$ cat src/rtl/router_pkg.sv
// Shared router constants: port indices, credit depth, credit FSM states.
// Imported by the credit controller, the input FIFOs and the arbiter.
package router_pkg;

  localparam int PORT_N    = 0;
  localparam int PORT_S    = 1;
  localparam int PORT_E    = 2;
  localparam int PORT_W    = 3;
  localparam int PORT_L    = 4;
  localparam int NUM_PORTS = 5;

  localparam int DEPTH = 4;

  typedef enum logic [1:0] {
    IDLE = 2'd0,
    RUN  = 2'd1,
    ERR  = 2'd2
  } cc_state_t;

endpackage

$ cat src/rtl/credit_counter.sv
// One output port's credit counter: saturating up/down count with
// overflow/underflow detection; offending updates are dropped.
module credit_counter #(
  parameter int DEPTH = router_pkg::DEPTH,
  parameter int CW    = $clog2(DEPTH + 1)
) (
  input  logic          clk,
  input  logic          reset,
  input  logic          dec,
  input  logic          ret,
  input  logic          en,
  input  logic          clr,
  output logic [CW-1:0] count,
  output logic          avail,
  output logic          ovf,
  output logic          unf
);

  localparam logic [CW-1:0] FULL = CW'(DEPTH);
  localparam logic [CW-1:0] ONE  = CW'(1);

  logic dn;
  logic up;

  // a simultaneous send and return cancel out, even at the limits
  assign dn = en & dec & ~ret;
  assign up = en & ret & ~dec;

  assign unf   = dn & (count == '0);
  assign ovf   = up & (count == FULL);
  assign avail = en & (count != '0);

  always_ff @(posedge clk or negedge reset) begin
    if (!reset) begin
      count <= FULL;
    end else if (clr) begin
      count <= FULL;
    end else if (dn && !unf) begin
      count <= count - ONE;
    end else if (up && !ovf) begin
      count <= count + ONE;
    end
  end

endmodule

$ cat src/rtl/router_credit_ctrl.sv
// Per-output-port credit tracker for the 5-port mesh router, with
// start-up / clear / error-lockout FSM and sticky error flags.
module router_credit_ctrl
  import router_pkg::*;
#(
  parameter int DEPTH = router_pkg::DEPTH,
  localparam int CW   = $clog2(DEPTH + 1)
) (
  input  logic                   clk,
  input  logic                   reset,
  input  logic                   en_i,
  input  logic                   clr_i,
  input  logic [NUM_PORTS-1:0]   dec_i,
  input  logic [NUM_PORTS-1:0]   ret_i,
  output logic [NUM_PORTS-1:0]   credit_o,
  output logic [NUM_PORTS*CW-1:0] count_o,
  output logic [1:0]             state_o,
  output logic                   err_o,
  output logic [NUM_PORTS-1:0]   err_port_o
);

  cc_state_t            state;
  logic                 run;
  logic [NUM_PORTS-1:0] ovf;
  logic [NUM_PORTS-1:0] unf;
  logic [NUM_PORTS-1:0] hit;

  assign run     = (state == RUN);
  assign hit     = ovf | unf;
  assign state_o = state;

  for (genvar p = 0; p < NUM_PORTS; p++) begin : g_port
    credit_counter #(
      .DEPTH (DEPTH),
      .CW    (CW)
    ) u_cnt (
      .clk   (clk),
      .reset (reset),
      .dec   (dec_i[p]),
      .ret   (ret_i[p]),
      .en    (run),
      .clr   (clr_i),
      .count (count_o[p*CW +: CW]),
      .avail (credit_o[p]),
      .ovf   (ovf[p]),
      .unf   (unf[p])
    );
  end

  always_ff @(posedge clk or negedge reset) begin
    if (!reset) begin
      state      <= IDLE;
      err_o      <= 1'b0;
      err_port_o <= '0;
    end else if (clr_i) begin
      state      <= IDLE;
      err_o      <= 1'b0;
      err_port_o <= '0;
    end else begin
      unique case (state)
        IDLE: if (en_i) state <= RUN;
        RUN: begin
          if (|hit) begin
            state      <= ERR;
            err_o      <= 1'b1;
            err_port_o <= err_port_o | hit;
          end
        end
        ERR: state <= ERR;
        default: state <= IDLE;
      endcase
    end
  end

endmodule

$ cat config.mk
export PLATFORM = ihp-sg13g2
export DESIGN_NAME = router_credit_ctrl
export DESIGN_NICKNAME = d
export VERILOG_FILES = /design/src/rtl/router_pkg.sv /design/src/rtl/credit_counter.sv /design/src/rtl/router_credit_ctrl.sv
export SDC_FILE = /design/constraint.sdc
export NUM_CORES = 1
export LEC_CHECK = 0
export BUFFER_PORTS_ARGS = -buffer_cell sg13g2_buf_4
export CAP_MARGIN = 0
export CELL_PAD_IN_SITES_DETAIL_PLACEMENT = 1
export CELL_PAD_IN_SITES_GLOBAL_PLACEMENT = 2
export CORE_MARGIN = 18
export CORE_UTILIZATION = 30
export DETAILED_ROUTE_END_ITERATION = 16
export HOLD_SLACK_MARGIN = 0.06
export PLACE_DENSITY_LB_ADDON = 0.1
export SYNTH_ARGS = -nofsm -noshare
export SYNTH_HDL_FRONTEND = slang
export SYNTH_HIERARCHICAL = 1
export SYNTH_SLANG_ARGS = --single-unit
$ cat constraint.sdc
create_clock -name clk -period 2 [get_ports clk]
set_input_delay 0.2 -clock clk [delete_from_list [all_inputs] [get_ports clk]]
set_output_delay 0.2 -clock clk [all_outputs]
set_load 0.01 [all_outputs]
$ cat ihp-sg13g2_excerpts/config.mk
# Excerpt of ihp-sg13g2/config.mk
# The design's config.mk overrides what is set with ?=.
export DONT_USE_CELLS += \
sg13g2_lgcp_1 \
sg13g2_sighold \
sg13g2_slgcp_1 \
sg13g2_dfrbp_2
export IO_PLACER_V ?= Metal2
export IO_PLACER_H ?= Metal3
export MIN_ROUTING_LAYER    ?= Metal2
export MAX_ROUTING_LAYER    ?= Metal5
$ cat ihp-sg13g2_excerpts/tech.lef
# Excerpt of ihp-sg13g2/lef/sg13g2_tech.lef
LAYER Metal1
  TYPE ROUTING ;
  DIRECTION HORIZONTAL ;
  PITCH 0.42 ;
  WIDTH 0.16 ;
END Metal1
LAYER Metal2
  TYPE ROUTING ;
  DIRECTION VERTICAL ;
  PITCH 0.48 ;
  WIDTH 0.20 ;
END Metal2
LAYER Metal3
  TYPE ROUTING ;
  DIRECTION HORIZONTAL ;
  PITCH 0.42 ;
  WIDTH 0.20 ;
END Metal3
LAYER Metal4
  TYPE ROUTING ;
  DIRECTION VERTICAL ;
  PITCH 0.48 ;
  WIDTH 0.20 ;
END Metal4
LAYER Metal5
  TYPE ROUTING ;
  DIRECTION HORIZONTAL ;
  PITCH 0.42 ;
  WIDTH 0.20 ;
END Metal5
# Excerpt of ihp-sg13g2/lef/sg13g2_stdcell.lef
SITE CoreSite
  CLASS CORE ;
  SIZE 0.48 BY 3.78 ;
END CoreSite
$ cat ihp-sg13g2_excerpts/setRC.tcl
# Excerpt of ihp-sg13g2/setRC.tcl
# Resistance in kohm and capacitance in pF, per um of wire. Final timing uses extracted values instead.
set_layer_rc -layer Metal2 -resistance 2.53519E-03 -capacitance 1.69121E-04
set_layer_rc -layer Metal3 -resistance 1.54329E-03 -capacitance 1.82832E-04
set_layer_rc -layer Metal4 -resistance 6.31424E-04 -capacitance 1.66454E-04
set_layer_rc -layer Metal5 -resistance 6.84051E-04 -capacitance 8.57431E-05
set_wire_rc -signal -resistance 2.07259E-03 -capacitance 1.73072E-04
set_wire_rc -clock -resistance 2.48603E-03 -capacitance 1.44812E-04
$ cat ihp-sg13g2_excerpts/cells.lib
/* Excerpt of the cell library that the flow read, with its values unchanged. It holds, for a
   selection of cell families, the type with the most instances after synthesis of the first run. It
   also covers part of the worst setup path after layout of the first run. Delay tables are given
   for some arcs of that path, cut to the rows and columns near its slews and loads. Of an arc's
   conditions, only those that set its delay on the path are kept. The other tables are samples, cut
   to their first index points. Other cells, attributes and tables are omitted. */
/* ihp-sg13g2/lib/sg13g2_stdcell_typ_1p20V_25C.lib */
library (sg13g2_stdcell_typ_1p20V_25C) {
  delay_model : table_lookup;
  capacitive_load_unit (1,pf);
  leakage_power_unit : "1pW";
  time_unit : "1ns";
  voltage_unit : "1V";
  input_threshold_pct_fall : 50;
  input_threshold_pct_rise : 50;
  nom_temperature : 25;
  nom_voltage : 1.2;
  output_threshold_pct_fall : 50;
  output_threshold_pct_rise : 50;
  slew_lower_threshold_pct_fall : 20;
  slew_lower_threshold_pct_rise : 20;
  slew_upper_threshold_pct_fall : 80;
  slew_upper_threshold_pct_rise : 80;
  operating_conditions (sg13g2_stdcell_typ_1p20V_25C) {
    process : 1;
    temperature : 25;
    voltage : 1.2;
  }
  lu_table_template (TIMING_DELAY_7x7ds1) {
    variable_1 : input_net_transition;
    variable_2 : total_output_net_capacitance;
  }
  power_lut_template (passive_POWER_7x1ds1) {
    variable_1 : input_transition_time;
  }
  cell (sg13g2_a21o_1) {
    area : 12.7008;
    pin (X) {
      direction : "output";
      function : "((A1*A2)+B1)";
      timing () {
        related_pin : "A1";
        timing_sense : positive_unate;
        timing_type : combinational;
        when : "!B1";
        cell_fall (TIMING_DELAY_7x7ds1) {
          index_1 ("0.0186, 0.0966");
          index_2 ("0.001, 0.0234, 0.039");
          values ( \
            "0.0920313, 0.15567, 0.191379", \
            "0.121914, 0.18623, 0.222115" \
          );
        }
      }
    }
    pin (A1) {
      direction : "input";
      capacitance : 0.00271758;
    }
    pin (A2) {
      direction : "input";
      capacitance : 0.00280734;
    }
    pin (B1) {
      direction : "input";
      capacitance : 0.00263163;
    }
  }
  cell (sg13g2_a21oi_1) {
    area : 9.072;
    cell_leakage_power : 114.477;
    pin (Y) {
      direction : "output";
      function : "!((A1*A2)+B1)";
    }
    pin (A1) {
      direction : "input";
      capacitance : 0.00301392;
    }
    pin (A2) {
      direction : "input";
      capacitance : 0.00304949;
    }
    pin (B1) {
      direction : "input";
      capacitance : 0.00287829;
    }
  }
  cell (sg13g2_and2_1) {
    area : 9.072;
    pin (X) {
      direction : "output";
      function : "(A*B)";
      timing () {
        related_pin : "B";
        timing_sense : positive_unate;
        timing_type : combinational;
        cell_rise (TIMING_DELAY_7x7ds1) {
          index_1 ("0.174, 0.3294, 0.6408");
          index_2 ("0.001, 0.0234");
          values ( \
            "0.12286, 0.19369", \
            "0.153264, 0.226618", \
            "0.194895, 0.275986" \
          );
        }
      }
    }
    pin (A) {
      direction : "input";
      capacitance : 0.00254256;
    }
    pin (B) {
      direction : "input";
      capacitance : 0.00253612;
    }
  }
  cell (sg13g2_buf_1) {
    area : 7.2576;
    pin (X) {
      direction : "output";
      function : "A";
      timing () {
        related_pin : "A";
        timing_sense : positive_unate;
        timing_type : combinational;
        cell_rise (TIMING_DELAY_7x7ds1) {
          index_1 ("0.0186, 0.0966, 0.174");
          index_2 ("0.0234, 0.039");
          values ( \
            "0.115315, 0.158891", \
            "0.149228, 0.192875", \
            "0.170779, 0.214343" \
          );
        }
      }
    }
    pin (A) {
      direction : "input";
      capacitance : 0.00226339;
    }
  }
  cell (sg13g2_dfrbpq_1) {
    area : 48.9888;
    cell_leakage_power : 510.516;
    pin (Q) {
      direction : "output";
      function : "IQ";
      timing () {
        related_pin : "CLK";
        timing_sense : non_unate;
        timing_type : rising_edge;
        cell_rise (TIMING_DELAY_7x7ds1) {
          index_1 ("0.0186, 0.0966");
          index_2 ("0.001, 0.0234, 0.039");
          values ( \
            "0.156312, 0.221556, 0.264872", \
            "0.193883, 0.259702, 0.303134" \
          );
        }
      }
    }
    pin (CLK) {
      direction : "input";
      capacitance : 0.00276968;
      internal_power () {
        rise_power (passive_POWER_7x1ds1) {
          index_1 ("0.0186, 0.0966, 0.174");
          values ( \
            "0.0110468, 0.0106605, 0.0106869" \
          );
        }
      }
    }
    pin (D) {
      direction : "input";
      capacitance : 0.00141962;
    }
    pin (RESET_B) {
      direction : "input";
      capacitance : 0.00508666;
    }
    ff (IQ,IQN) {
      clear : "RESET_B'";
      clocked_on : "CLK";
      next_state : "D";
    }
  }
  cell (sg13g2_inv_1) {
    area : 5.4432;
    cell_leakage_power : 63.0032;
    pin (Y) {
      direction : "output";
      function : "!(A)";
      timing () {
        related_pin : "A";
        timing_sense : negative_unate;
        timing_type : combinational;
        cell_fall (TIMING_DELAY_7x7ds1) {
          index_1 ("0.0186, 0.0966, 0.174");
          index_2 ("0.001, 0.0234, 0.039");
          values ( \
            "0.0198838, 0.0721482, 0.106608", \
            "0.0396842, 0.11785, 0.155482", \
            "0.0504068, 0.151895, 0.196172" \
          );
        }
      }
    }
    pin (A) {
      direction : "input";
      capacitance : 0.00286745;
    }
  }
  cell (sg13g2_nor4_2) {
    area : 21.7728;
    pin (Y) {
      direction : "output";
      function : "!(A+B+C+D)";
      timing () {
        related_pin : "D";
        timing_sense : negative_unate;
        timing_type : combinational;
        cell_fall (TIMING_DELAY_7x7ds1) {
          index_1 ("0.0186, 0.0966, 0.174");
          index_2 ("0.001, 0.0468");
          values ( \
            "0.023581, 0.0761434", \
            "0.047281, 0.122949", \
            "0.0596324, 0.158041" \
          );
        }
      }
    }
    pin (A) {
      direction : "input";
      capacitance : 0.00575888;
    }
    pin (B) {
      direction : "input";
      capacitance : 0.00571716;
    }
    pin (C) {
      direction : "input";
      capacitance : 0.00567206;
    }
    pin (D) {
      direction : "input";
      capacitance : 0.00553397;
    }
  }
  cell (sg13g2_o21ai_1) {
    area : 9.072;
    cell_leakage_power : 126.64;
    pin (Y) {
      direction : "output";
      function : "!((A1+A2)*B1)";
    }
    pin (A1) {
      direction : "input";
      capacitance : 0.00337155;
    }
    pin (A2) {
      direction : "input";
      capacitance : 0.0033406;
    }
    pin (B1) {
      direction : "input";
      capacitance : 0.00320963;
    }
  }
}
* Cells and area after synthesis of the first run, for the excerpt's cell types *
instances and area
  cell type                      count  area of all instances (um2)
  inv_1                          27     147.0
  dfrbpq_1                       23     1,126.7
  a21oi_1                        22     199.6
  o21ai_1                        21     190.5
  and2_1                         10     90.7
  nor4_2                         1      21.8
  a21o_1                         1      12.7
  types not in the excerpt (15)  91     1,008.8
  all cells                      196    2,797.8

* Worst setup path after layout of the first run, arc by arc *
Extracted parasitics: loads include the wires, and delays are computed at the effective capacitance, not at the whole load.

start of the path
  path kind = reg-to-reg
  launch clock arrival = 0.1923 ns

arc by arc
  cell type  arc       transitions   input wire delay (ns)  input slew (ns)  load capacitance (pF)  cell delay (ns)  arrival at the output (ns)
  dfrbpq_1   CLK -> Q  rise -> rise  0.0000                 0.0475           0.0220                 0.2315           0.4238
  nor2b_2    B_N -> Y  rise -> rise  0.0002                 0.0964           0.0298                 0.2014           0.6253
  buf_1      A -> X    rise -> rise  0.0004                 0.1411           0.0360                 0.1964           0.8221
  inv_1      A -> Y    rise -> fall  0.0007                 0.1523           0.0214                 0.1335           0.9563
  nor4_1     C -> Y    fall -> rise  0.0001                 0.1066           0.0089                 0.2191           1.1754
  and2_1     B -> X    rise -> rise  0.0001                 0.2060           0.0128                 0.1665           1.3421
  nor4_2     D -> Y    rise -> fall  0.0001                 0.0656           0.0034                 0.0414           1.3836
  nor2b_1    B_N -> Y  fall -> fall  0.0000                 0.0383           0.0133                 0.0972           1.4808
  a21o_1     A1 -> X   fall -> fall  0.0001                 0.0531           0.0028                 0.1103           1.5913

end of the path
  arrival = 1.5913 ns
  data required time = 2.0842 ns
  slack = 0.4930 ns

==> results.py, run 1 <==
metrics = {
    "power_and_ir_drop": {
        "p_leak_nw": 338,
        "ir_worst_vdd_v": 0.00204,
        "power.density_nw_per_um2": 325,
    },
    "die": {
        "die_x_um": 133,
        "rows": 25,
        "design.core.area_um2": 9070,
        "dieArea_um2": 17600,
        "num_tap_cells": 0,
        "io_pins": 42,
        "initial_core_util_pct": 30.8,
        "die_h_um": 133,
    },
    "timing": {
        "post-route-min-period_ns": 1.51,
        "setup_tns_ns": 0,
        "slew_headroom_pct": 90.6,
        "hold_viol": 0,
        "max_freq_mhz": 664,
        "final.period_utilization_pct": 75.4,
        "fin_skew_ns": 0.00258,
        "setup_viol": 0,
        "worstMarginPinSlew_ns": 0.236,
        "rsz0062_at_grt": "no",
        "drv_slew": 0,
        "drv_fanout": 0,
    },
    "layout": {
        "antenna_cells": 0,
        "fin_util_pct": 39.2,
        "drive_above_1_share_pct": 21.2,
        "fin_nets": 270,
        "design_area_um2": 3560,
        "area_growth_pct": 27.2,
        "finalNonFillerCells": 255,
    },
    "worst_setup_path": {
        "startpoint_type": "register",
        "critPathCaptureType": "register",
        "r2r_cells": 8,
        "r2r-start": "state_o[0]$_DFFE_PN0P_",
        "critical_path_required_ns": 2.08,
        "r2r_end": "state_o[0]$_DFFE_PN0P_",
        "crit_fanout": 8,
        "crit_arrival_ns": 1.59,
        "r2r_slack_ns": 0.49,
        "crit_type": "reg2reg",
    },
    "run_status": {
        "status": "finished clean",
    },
    "logic_synthesis": {
        "syn_inst": 196,
        "synth_cell_type_count": 22,
        "ys_top_cells_by_count": "27 x inv_1, 23 x dfrbpq_1, 22 x a21oi_1, 21 x o21ai_1, 13 x nor2_1",
        "yosysMostFrequentCell": "inv_1",
        "yosysWarnings": 8,
        "yosysTopAreaCell": "dfrbpq_1",
        "ys_ff_latch": 23,
        "synth_seq_area_share_pct": 40.3,
        "synth_top_area_share_pct": 40.3,
        "netlist_top_cells_area": "dfrbpq_1 40%, a21oi_1 7.1%, o21ai_1 6.8%",
        "syn-cell-area_um2": 2800,
        "syn-num-nets": 210,
        "ys_dominant_reg_cell": "dfrbpq_1",
        "avgSynthCellArea_um2": 14.3,
    },
    "run": {
        "cap_violations": 0,
    },
    "place": {
        "hpwlAfterDp_mm": 5.31,
        "place_congestion": 0.490,
        "dpl_cell_area_um2": 3480,
        "placed_cells": 249,
        "portBuffers": 41,
    },
    "routing": {
        "routed_wl_mm": 6.66,
        "antenna_left": 0,
        "via_per_inst": 6.06,
        "drc": 0,
        "wl_per_cell_um": 26.1,
        "via_count": 1545,
        "dr.pass1.iters": 4,
        "drtIter0Drc": 101,
    },
    "global_routing": {
        "grt_start_max_net_pins": 9,
        "antenna_found_initial": 0,
        "track_usage_pct": 5.46,
        "overflow": 0,
        "grt_pass1_wl_mm": 10.9,
        "grt_pass1_vias": 1673,
    },
    "hold_path": {
        "hp-start": "clr_i",
        "hold_end": "g_port[1].u_cnt/count[0]$_DFFE_PN0P_",
        "whs_path_depth": 2,
        "hold_class": "in2reg",
    },
    "cts": {
        "cts-buffers-inserted": 5,
        "clk_latency_ns": 0.19,
        "clk_pin_slew_ns": 0.05,
        "cts-htree-levels": 2,
        "cts.path.max_buffers": 2,
        "cts_resized": 0,
        "cts_setup_buffers": 0,
        "ctsHoldBuffers": 0,
        "numClockSinks": 23,
        "cts_tree": "built",
        "cts_root_buf": "buf_4",
    },
}
flip-flops by register name, indices dropped and copies added, names as in the netlist:
signal,count
g_port.u_cnt/count,15
err_o,1
state_o,2
err_port_o,5
final cells by class:
type	instances	area [µm²]
Fill cell	679	5510
Multi-Input combinational cell	146	1520
Sequential cell	23	1130
Timing Repair Buffer	53	682
Inverter	27	147
Clock buffer	5	72.6
Clock inverter	1	5.44
critical path, cell delays in order, from the launching register on:
cell	delay, ns
dfrbpq_1	0.23
nor2b_2	0.20
buf_1	0.20
inv_1	0.13
nor4_1	0.22
and2_1	0.17
nor4_2	0.04
nor2b_1	0.10
a21o_1	0.11
cells by family (layout without fill, tap and decap cells):
family / count (synthesis) / after routing / synth area share, %
simple gates: 87 / 87 / 32.3
xor+xnor: 10 / 10 / 5.19
buf+inv: 27 / 86 / 5.25
compound gates: 49 / 49 / 17.0
flops: 23 / 23 / 40.3
power breakdown:
group / internal, mW / switching (mW)
logic: 0.127 / 0.136
registers: 0.663 / 0.0308
clock network: 0.0939 / 0.107
worst max path at each step:
stage / start / end / slack (ns)
finish: state_o[0]$_DFFE_PN0P_ / state_o[0]$_DFFE_PN0P_ / 0.49
global placement: state_o[0]$_DFFE_PN0P_ / state_o[0]$_DFFE_PN0P_ / 0.59
CTS: state_o[0]$_DFFE_PN0P_ / state_o[0]$_DFFE_PN0P_ / 0.48
detailed placement: state_o[0]$_DFFE_PN0P_ / state_o[0]$_DFFE_PN0P_ / 0.49
global route: state_o[0]$_DFFE_PN0P_ / state_o[0]$_DFFE_PN0P_ / 0.31
floorplan: state_o[0]$_DFFE_PN0P_ / state_o[0]$_DFFE_PN0P_ / 0.57
routing by layer:
layer / vias to the layer above / GRT usage [%] / wire length (µm)
Metal1: 816 / - / -
Metal2: 723 / 14.0 / 3630
Metal3: 6 / 8.50 / 3000
Metal4: 0 / 0 / 22
Metal5: - / 0 / 0
cells in the final DEF, fill, tap and decap left out, drive strengths merged:
master and n:
a21o 1, a21oi 22, a221oi 5, and2 10, and3 5, and4 5
buf 58, dfrbpq 23, inv 28, nand2b 5, nand3b 5, nor2 13
nor2b 13, nor3 17, nor4 6, o21ai 21, or2 7, or4 1
xnor2 5, xor2 5
per-stage QoR:
stage	power (mW)	hold slack [ns]	setup WS (ns)
after global routing	1.22	0.140	0.314
after global placement	0.963	0.285	0.593
final	1.16	0.151	0.493
after detailed placement	0.970	0.287	0.494
after floorplan	0.827	0.253	0.570
after CTS	1.17	0.140	0.480
No activity file was read; power rests on OpenSTA's default activity.
==> run 2: changes to the inputs <==
Clock period 2 ns to 1.35 ns, I/O delays scaled along.
==> results.py, run 2 (synthesis gave the netlist of run 1 again) <==
metrics = {
    "run_status": {
        "status": "finished clean",
    },
    "cts": {
        "cts-htree-levels": 2,
        "cts_tree": "built",
        "ctsHoldBuffers": 0,
        "cts_root_buf": "buf_4",
        "cts_resized": 0,
        "cts_setup_buffers": 0,
        "cts-buffers-inserted": 5,
        "cts.path.max_buffers": 2,
        "clk_latency_ns": 0.20,
        "numClockSinks": 23,
        "clk_pin_slew_ns": 0.05,
    },
    "routing": {
        "antenna_left": 0,
        "via_per_inst": 5.86,
        "drtIter0Drc": 56,
        "drc": 0,
        "wl_per_cell_um": 24.6,
        "dr.pass1.iters": 4,
        "via_count": 1512,
        "routed_wl_mm": 6.35,
    },
    "worst_setup_path": {
        "critPathTopFamily": "simple AND/OR/NAND/NOR gates",
        "startpoint_type": "register",
        "r2r_slack_ns": 0.07,
        "crit_fanout": 8,
        "critPathCaptureType": "register",
        "r2r-start": "state_o[0]$_DFFE_PN0P_",
        "critical_path_required_ns": 1.43,
        "r2r_cells": 8,
        "crit_path_cell_trace": "nor2b_2, buf_8, inv_2, nor4_1, and2_1, or2_1, nor2b_1, a21o_1",
        "slowest_stage": "dfrbpq_2",
        "critPathBufInv": 2,
        "critPathMaxStageDelay_ns": 0.21,
        "crit_type": "reg2reg",
        "crit_arrival_ns": 1.36,
        "r2r_end": "state_o[0]$_DFFE_PN0P_",
    },
    "layout": {
        "layout_common_cells": "46 x buf_4, 23 x inv_1, 22 x a21oi_1, 22 x dfrbpq_1, 21 x o21ai_1",
        "antenna_cells": 0,
        "drive_above_1_share_pct": 25.6,
        "largest_reg_flops": 15,
        "final_common_cell": "buf_4",
        "largest-register": "g_port.u_cnt/count",
        "fillerInstances": 678,
        "area_growth_pct": 31.1,
        "fin_nets": 271,
    },
    "global_routing": {
        "grt_pass1_wl_mm": 10.3,
        "overflow": 0,
        "track_usage_pct": 5.17,
        "grt_pass1_vias": 1669,
        "grt_start_max_net_pins": 9,
        "antenna_found_initial": 0,
    },
    "power_and_ir_drop": {
        "p_leak_nw": 331,
        "power_switching_mw": 0.425,
        "fin_total_pwr_mw": 1.77,
        "seqPwrFrac_pct": 58.0,
        "p_int_mw": 1.35,
        "switching_share_pct": 24.0,
        "clkPwrFrac_pct": 18.5,
        "ir_worst_vdd_v": 0.00426,
        "power_frac_comb_pct": 23.4,
        "power.density_nw_per_um2": 484,
    },
    "timing": {
        "worstMarginPinSlew_ns": 0.268,
        "drv_fanout": 0,
        "setup_tns_ns": 0,
        "max_freq_mhz": 784,
        "hold_viol": 0,
        "rsz0062_at_grt": "no",
        "final.period_utilization_pct": 94.5,
        "setup_viol": 0,
        "fin_ws_ns": 0.0741,
        "fin_skew_ns": 0.00919,
        "slew_headroom_pct": 89.3,
        "post-route-min-period_ns": 1.28,
        "drv_slew": 0,
    },
    "die": {
        "die_h_um": 133,
        "num_tap_cells": 0,
        "rows": 25,
        "design.core.area_um2": 9070,
        "die_x_um": 133,
        "dieArea_um2": 17600,
        "initial_core_util_pct": 30.8,
        "io_pins": 42,
    },
    "hold_path": {
        "hold_end": "g_port[1].u_cnt/count[2]$_DFFE_PN1P_",
        "whs_path_depth": 3,
        "hold_class": "in2reg",
        "hp-start": "clr_i",
    },
    "place": {
        "portBuffers": 41,
        "place_congestion": 0.483,
        "hpwlAfterDp_mm": 5.00,
        "place_ws_ns": 0.0889,
    },
    "run": {
        "cap_violations": 0,
    },
}
## run 2: worst max path at each step
stage | to | cells after the start | startpoint | slack (ns)
final | state_o[0]$_DFFE_PN0P_ | 8 | state_o[0]$_DFFE_PN0P_ | 0.07
after floorplan | state_o[0]$_DFFE_PN0P_ | 7 | state_o[0]$_DFFE_PN0P_ | 0.005
after detailed placement | state_o[0]$_DFFE_PN0P_ | 8 | state_o[0]$_DFFE_PN0P_ | 0.09
after CTS | state_o[0]$_DFFE_PN0P_ | 8 | state_o[0]$_DFFE_PN0P_ | 0.07
after global routing | state_o[0]$_DFFE_PN0P_ | 8 | state_o[0]$_DFFE_PN0P_ | 0.002
after global placement | state_o[1]$_DFFE_PN0P_ | 8 | state_o[0]$_DFFE_PN0P_ | 0.12
## run 2: layout make-up
type / count / area, µm² / share of cell area (%)
clock buffers: 7 / 87.1 / 2.38
clock inverters: 1 / 5.44 / 0.148
inverters: 27 / 156 / 4.26
multi-input cells: 146 / 1570 / 42.8
flip-flops and latches: 23 / 1130 / 30.8
repair buffers: 54 / 722 / 19.7
## run 2: stage by stage
stage / hold slack, ns / cell area (µm²) / cells / util [%]
3_3_place_gp: 0.285 / 3570 / 250 / 39.4
2_1_floorplan: 0.188 / 2850 / 196 / -
6_report: 0.152 / 3670 / 258 / 40.4
4_1_cts: 0.153 / 3670 / 258 / 40.4
5_1_grt: 0.152 / 3670 / 258 / 40.4
3_5_place_dp: 0.283 / 3570 / 250 / 39.4
## run 2: power by group through the flow
stage / logic, mW / clock network, mW / registers (mW)
after floorplan: 0.200 / 0 / 1.04
after global placement: 0.422 / 0 / 1.04
after detailed placement: 0.421 / 0 / 1.04
after CTS: 0.424 / 0.339 / 1.03
after global routing: 0.459 / 0.361 / 1.04
final: 0.416 / 0.329 / 1.03
## run 2: worst register-to-register path, delay by kind of cell (launching register included)
family | cells | stage delay (ns)
AOI/OAI and AO/OA | 1 | 0.11
DFF | 1 | 0.21
buffers and inverters | 2 | 0.18
and+or+nand+nor | 5 | 0.66
## run 2: routing by layer
layer / up-vias / part of all wire [%] / wire length, µm / GRT usage [%]
Metal1: 823 / - / - / -
Metal2: 681 / 51 / 3270 / 12.3
Metal3: 8 / 48 / 3040 / 8.76
Metal4: 0 / 0.74 / 47 / 0.0542
Metal5: - / 0 / 0 / 0
==> run 3: changes to the inputs <==
--- a/config.mk
+++ b/config.mk
@@ -13,2 +13,3 @@
 export CORE_UTILIZATION = 30
+export CTS_BUF_LIST = sg13g2_buf_8
 export DETAILED_ROUTE_END_ITERATION = 16
==> constraint.sdc (replaced) <==
create_clock -name clk -period 1.35 [get_ports clk]
set_input_delay 0.2025 -clock clk [delete_from_list [all_inputs] [get_ports clk]]
set_output_delay 0.2025 -clock clk [all_outputs]
set_load 0.01 [all_outputs]
==> results.py, run 3 (synthesis gave the netlist of run 1 again) <==
metrics = {
    "die": {
        "dieArea_um2": 17600,
        "num_tap_cells": 0,
        "die_x_um": 133,
        "initial_core_util_pct": 30.8,
        "rows": 25,
        "io_pins": 42,
        "die_h_um": 133,
        "design.core.area_um2": 9070,
    },
    "worst_setup_path": {
        "r2r_cells": 8,
        "r2r_end": "state_o[0]$_DFFE_PN0P_",
        "startpoint_type": "register",
        "critical_path_required_ns": 1.38,
        "crit_type": "reg2reg",
        "crit_top_cell": "nor4_2",
        "r2r-start": "state_o[0]$_DFFE_PN0P_",
        "critPathTopFamily": "simple AND/OR/NAND/NOR gates",
        "critPathCaptureType": "register",
        "critPathBufInv": 2,
        "r2r_slack_ns": 0.12,
        "critPathMaxStageDelay_ns": 0.20,
        "crit_fanout": 8,
        "crit_path_cell_trace": "nor2b_2, buf_8, inv_2, nor4_2, and2_1, nor4_2, nor2b_1, a21o_1",
        "crit_arrival_ns": 1.26,
        "slowest_stage": "dfrbpq_2",
    },
    "timing": {
        "worstMarginPinSlew_ns": 0.253,
        "drv_slew": 0,
        "setup_viol": 0,
        "max_freq_mhz": 813,
        "final.period_utilization_pct": 91.2,
        "drv_fanout": 0,
        "hold_viol": 0,
        "rsz0062_at_grt": "no",
        "slew_headroom_pct": 89.9,
        "setup_tns_ns": 0,
        "post-route-min-period_ns": 1.23,
        "fin_skew_ns": 0.00213,
        "whs_ns": 0.274,
    },
    "hold_path": {
        "whs_path_depth": 3,
        "hold_end": "g_port[1].u_cnt/count[2]$_DFFE_PN1P_",
        "hold_class": "in2reg",
        "hp-start": "clr_i",
    },
    "power_and_ir_drop": {
        "power_switching_mw": 0.438,
        "p_leak_nw": 331,
        "p_int_mw": 1.48,
        "fin_total_pwr_mw": 1.92,
        "seqPwrFrac_pct": 53.9,
        "power_frac_comb_pct": 21.7,
        "clkPwrFrac_pct": 24.4,
        "power.density_nw_per_um2": 515,
        "ir_worst_vdd_v": 0.00397,
        "switching_share_pct": 22.9,
    },
    "layout": {
        "antenna_cells": 0,
        "area_growth_pct": 32.9,
        "fin_nets": 271,
        "fin_util_pct": 41.0,
        "finalNonFillerCells": 258,
        "drive_above_1_share_pct": 26.0,
        "layout_common_cells": "41 x buf_4, 25 x inv_1, 22 x a21oi_1, 22 x dfrbpq_1, 21 x o21ai_1",
        "final_common_cell": "buf_4",
        "largest-register": "g_port.u_cnt/count",
        "fillerInstances": 660,
        "largest_reg_flops": 15,
    },
    "routing": {
        "antenna_left": 0,
        "metal4_length_um": 0,
        "metal2_length_mm": 3.20,
        "top_layer_used": "Metal3",
        "dr.pass1.iters": 4,
        "wl_metal3_mm": 3.07,
        "drc": 0,
        "drtIter0Drc": 60,
        "routed_wl_mm": 6.27,
        "via_count": 1528,
        "wl_per_cell_um": 24.3,
        "via_per_inst": 5.92,
    },
    "cts": {
        "numClockSinks": 23,
        "cts-buffers-inserted": 5,
        "ctsHoldBuffers": 0,
        "clk_pin_slew_ns": 0.03,
        "cts_resized": 0,
        "clk_latency_ns": 0.14,
        "cts.path.max_buffers": 2,
        "cts_root_buf": "buf_8",
        "cts-htree-levels": 2,
        "cts_setup_buffers": 0,
        "cts_tree": "built",
    },
    "global_routing": {
        "overflow": 0,
        "grt_pass1_wl_mm": 10.3,
        "grt_start_max_net_pins": 9,
        "antenna_found_initial": 0,
        "grt_pass1_vias": 1703,
        "track_usage_pct": 5.20,
    },
    "run": {
        "cap_violations": 0,
    },
    "place": {
        "place_congestion": 0.483,
        "portBuffers": 41,
        "hpwlAfterDp_mm": 5.00,
        "placed_cells": 250,
    },
    "run_status": {
        "status": "finished clean",
    },
}
run 3: cell count changes in the layout (fill, tap and decap cells not counted):
cell    delta
buf_4      -5
nor4_1     -1
nor4_2     +1
buf_8      +5
inv_1      +2
buf_1      -2
run 3: routing by layer:
layer / vias to the layer above / global-route usage [%]
Metal4: 0 / 0
Metal3: 0 / 9.04
Metal5: - / 0
Metal2: 704 / 12.1
Metal1: 824 / -
run 3: how the worst max path moves through the flow:
stage / endpoint / cells after the start / startpoint
after floorplan: state_o[0]$_DFFE_PN0P_ / 7 / state_o[0]$_DFFE_PN0P_
after global placement: state_o[1]$_DFFE_PN0P_ / 8 / state_o[0]$_DFFE_PN0P_
after detailed placement: state_o[0]$_DFFE_PN0P_ / 8 / state_o[0]$_DFFE_PN0P_
after CTS: state_o[0]$_DFFE_PN0P_ / 8 / state_o[0]$_DFFE_PN0P_
after global routing: state_o[1]$_DFFE_PN0P_ / 8 / state_o[0]$_DFFE_PN0P_
final: state_o[0]$_DFFE_PN0P_ / 8 / state_o[0]$_DFFE_PN0P_
run 3: layout make-up:
type | count | area, µm² | area share (%)
clock buffers | 5 | 118 | 3.17
clock inverters | 3 | 16.3 | 0.439
inverters | 27 | 156 | 4.20
multi-input cells | 146 | 1580 | 42.4
flip-flops and latches | 23 | 1130 | 30.3
repair buffers | 54 | 722 | 19.4
run 3: worst register-to-register path, stage by stage (launching register included):
cell      delay [ns]
dfrbpq_2        0.20
nor2b_2         0.18
buf_8           0.12
inv_2           0.05
nor4_2          0.15
and2_1          0.15
nor4_2          0.05
nor2b_1         0.09
a21o_1          0.11
run 3: per-stage QoR:
stage | setup slack (ns) | area (µm²)
after floorplan | 0.00464 | 2850
after global placement | 0.128 | 3570
after detailed placement | 0.108 | 3570
after CTS | 0.0955 | 3710
after global routing | 0.00269 | 3720
final | 0.119 | 3720
run 3: power groups by stage:
| stage | sequential, mW | clock [mW] | combinational (mW) |
|---|---|---|---|
| 3_3_place_gp | 1.04 | 0 | 0.422 |
| 6_report | 1.03 | 0.467 | 0.416 |
| 3_5_place_dp | 1.04 | 0 | 0.420 |
| 2_1_floorplan | 1.04 | 0 | 0.200 |
| 5_1_grt | 1.04 | 0.508 | 0.462 |
| 4_1_cts | 1.03 | 0.485 | 0.423 |
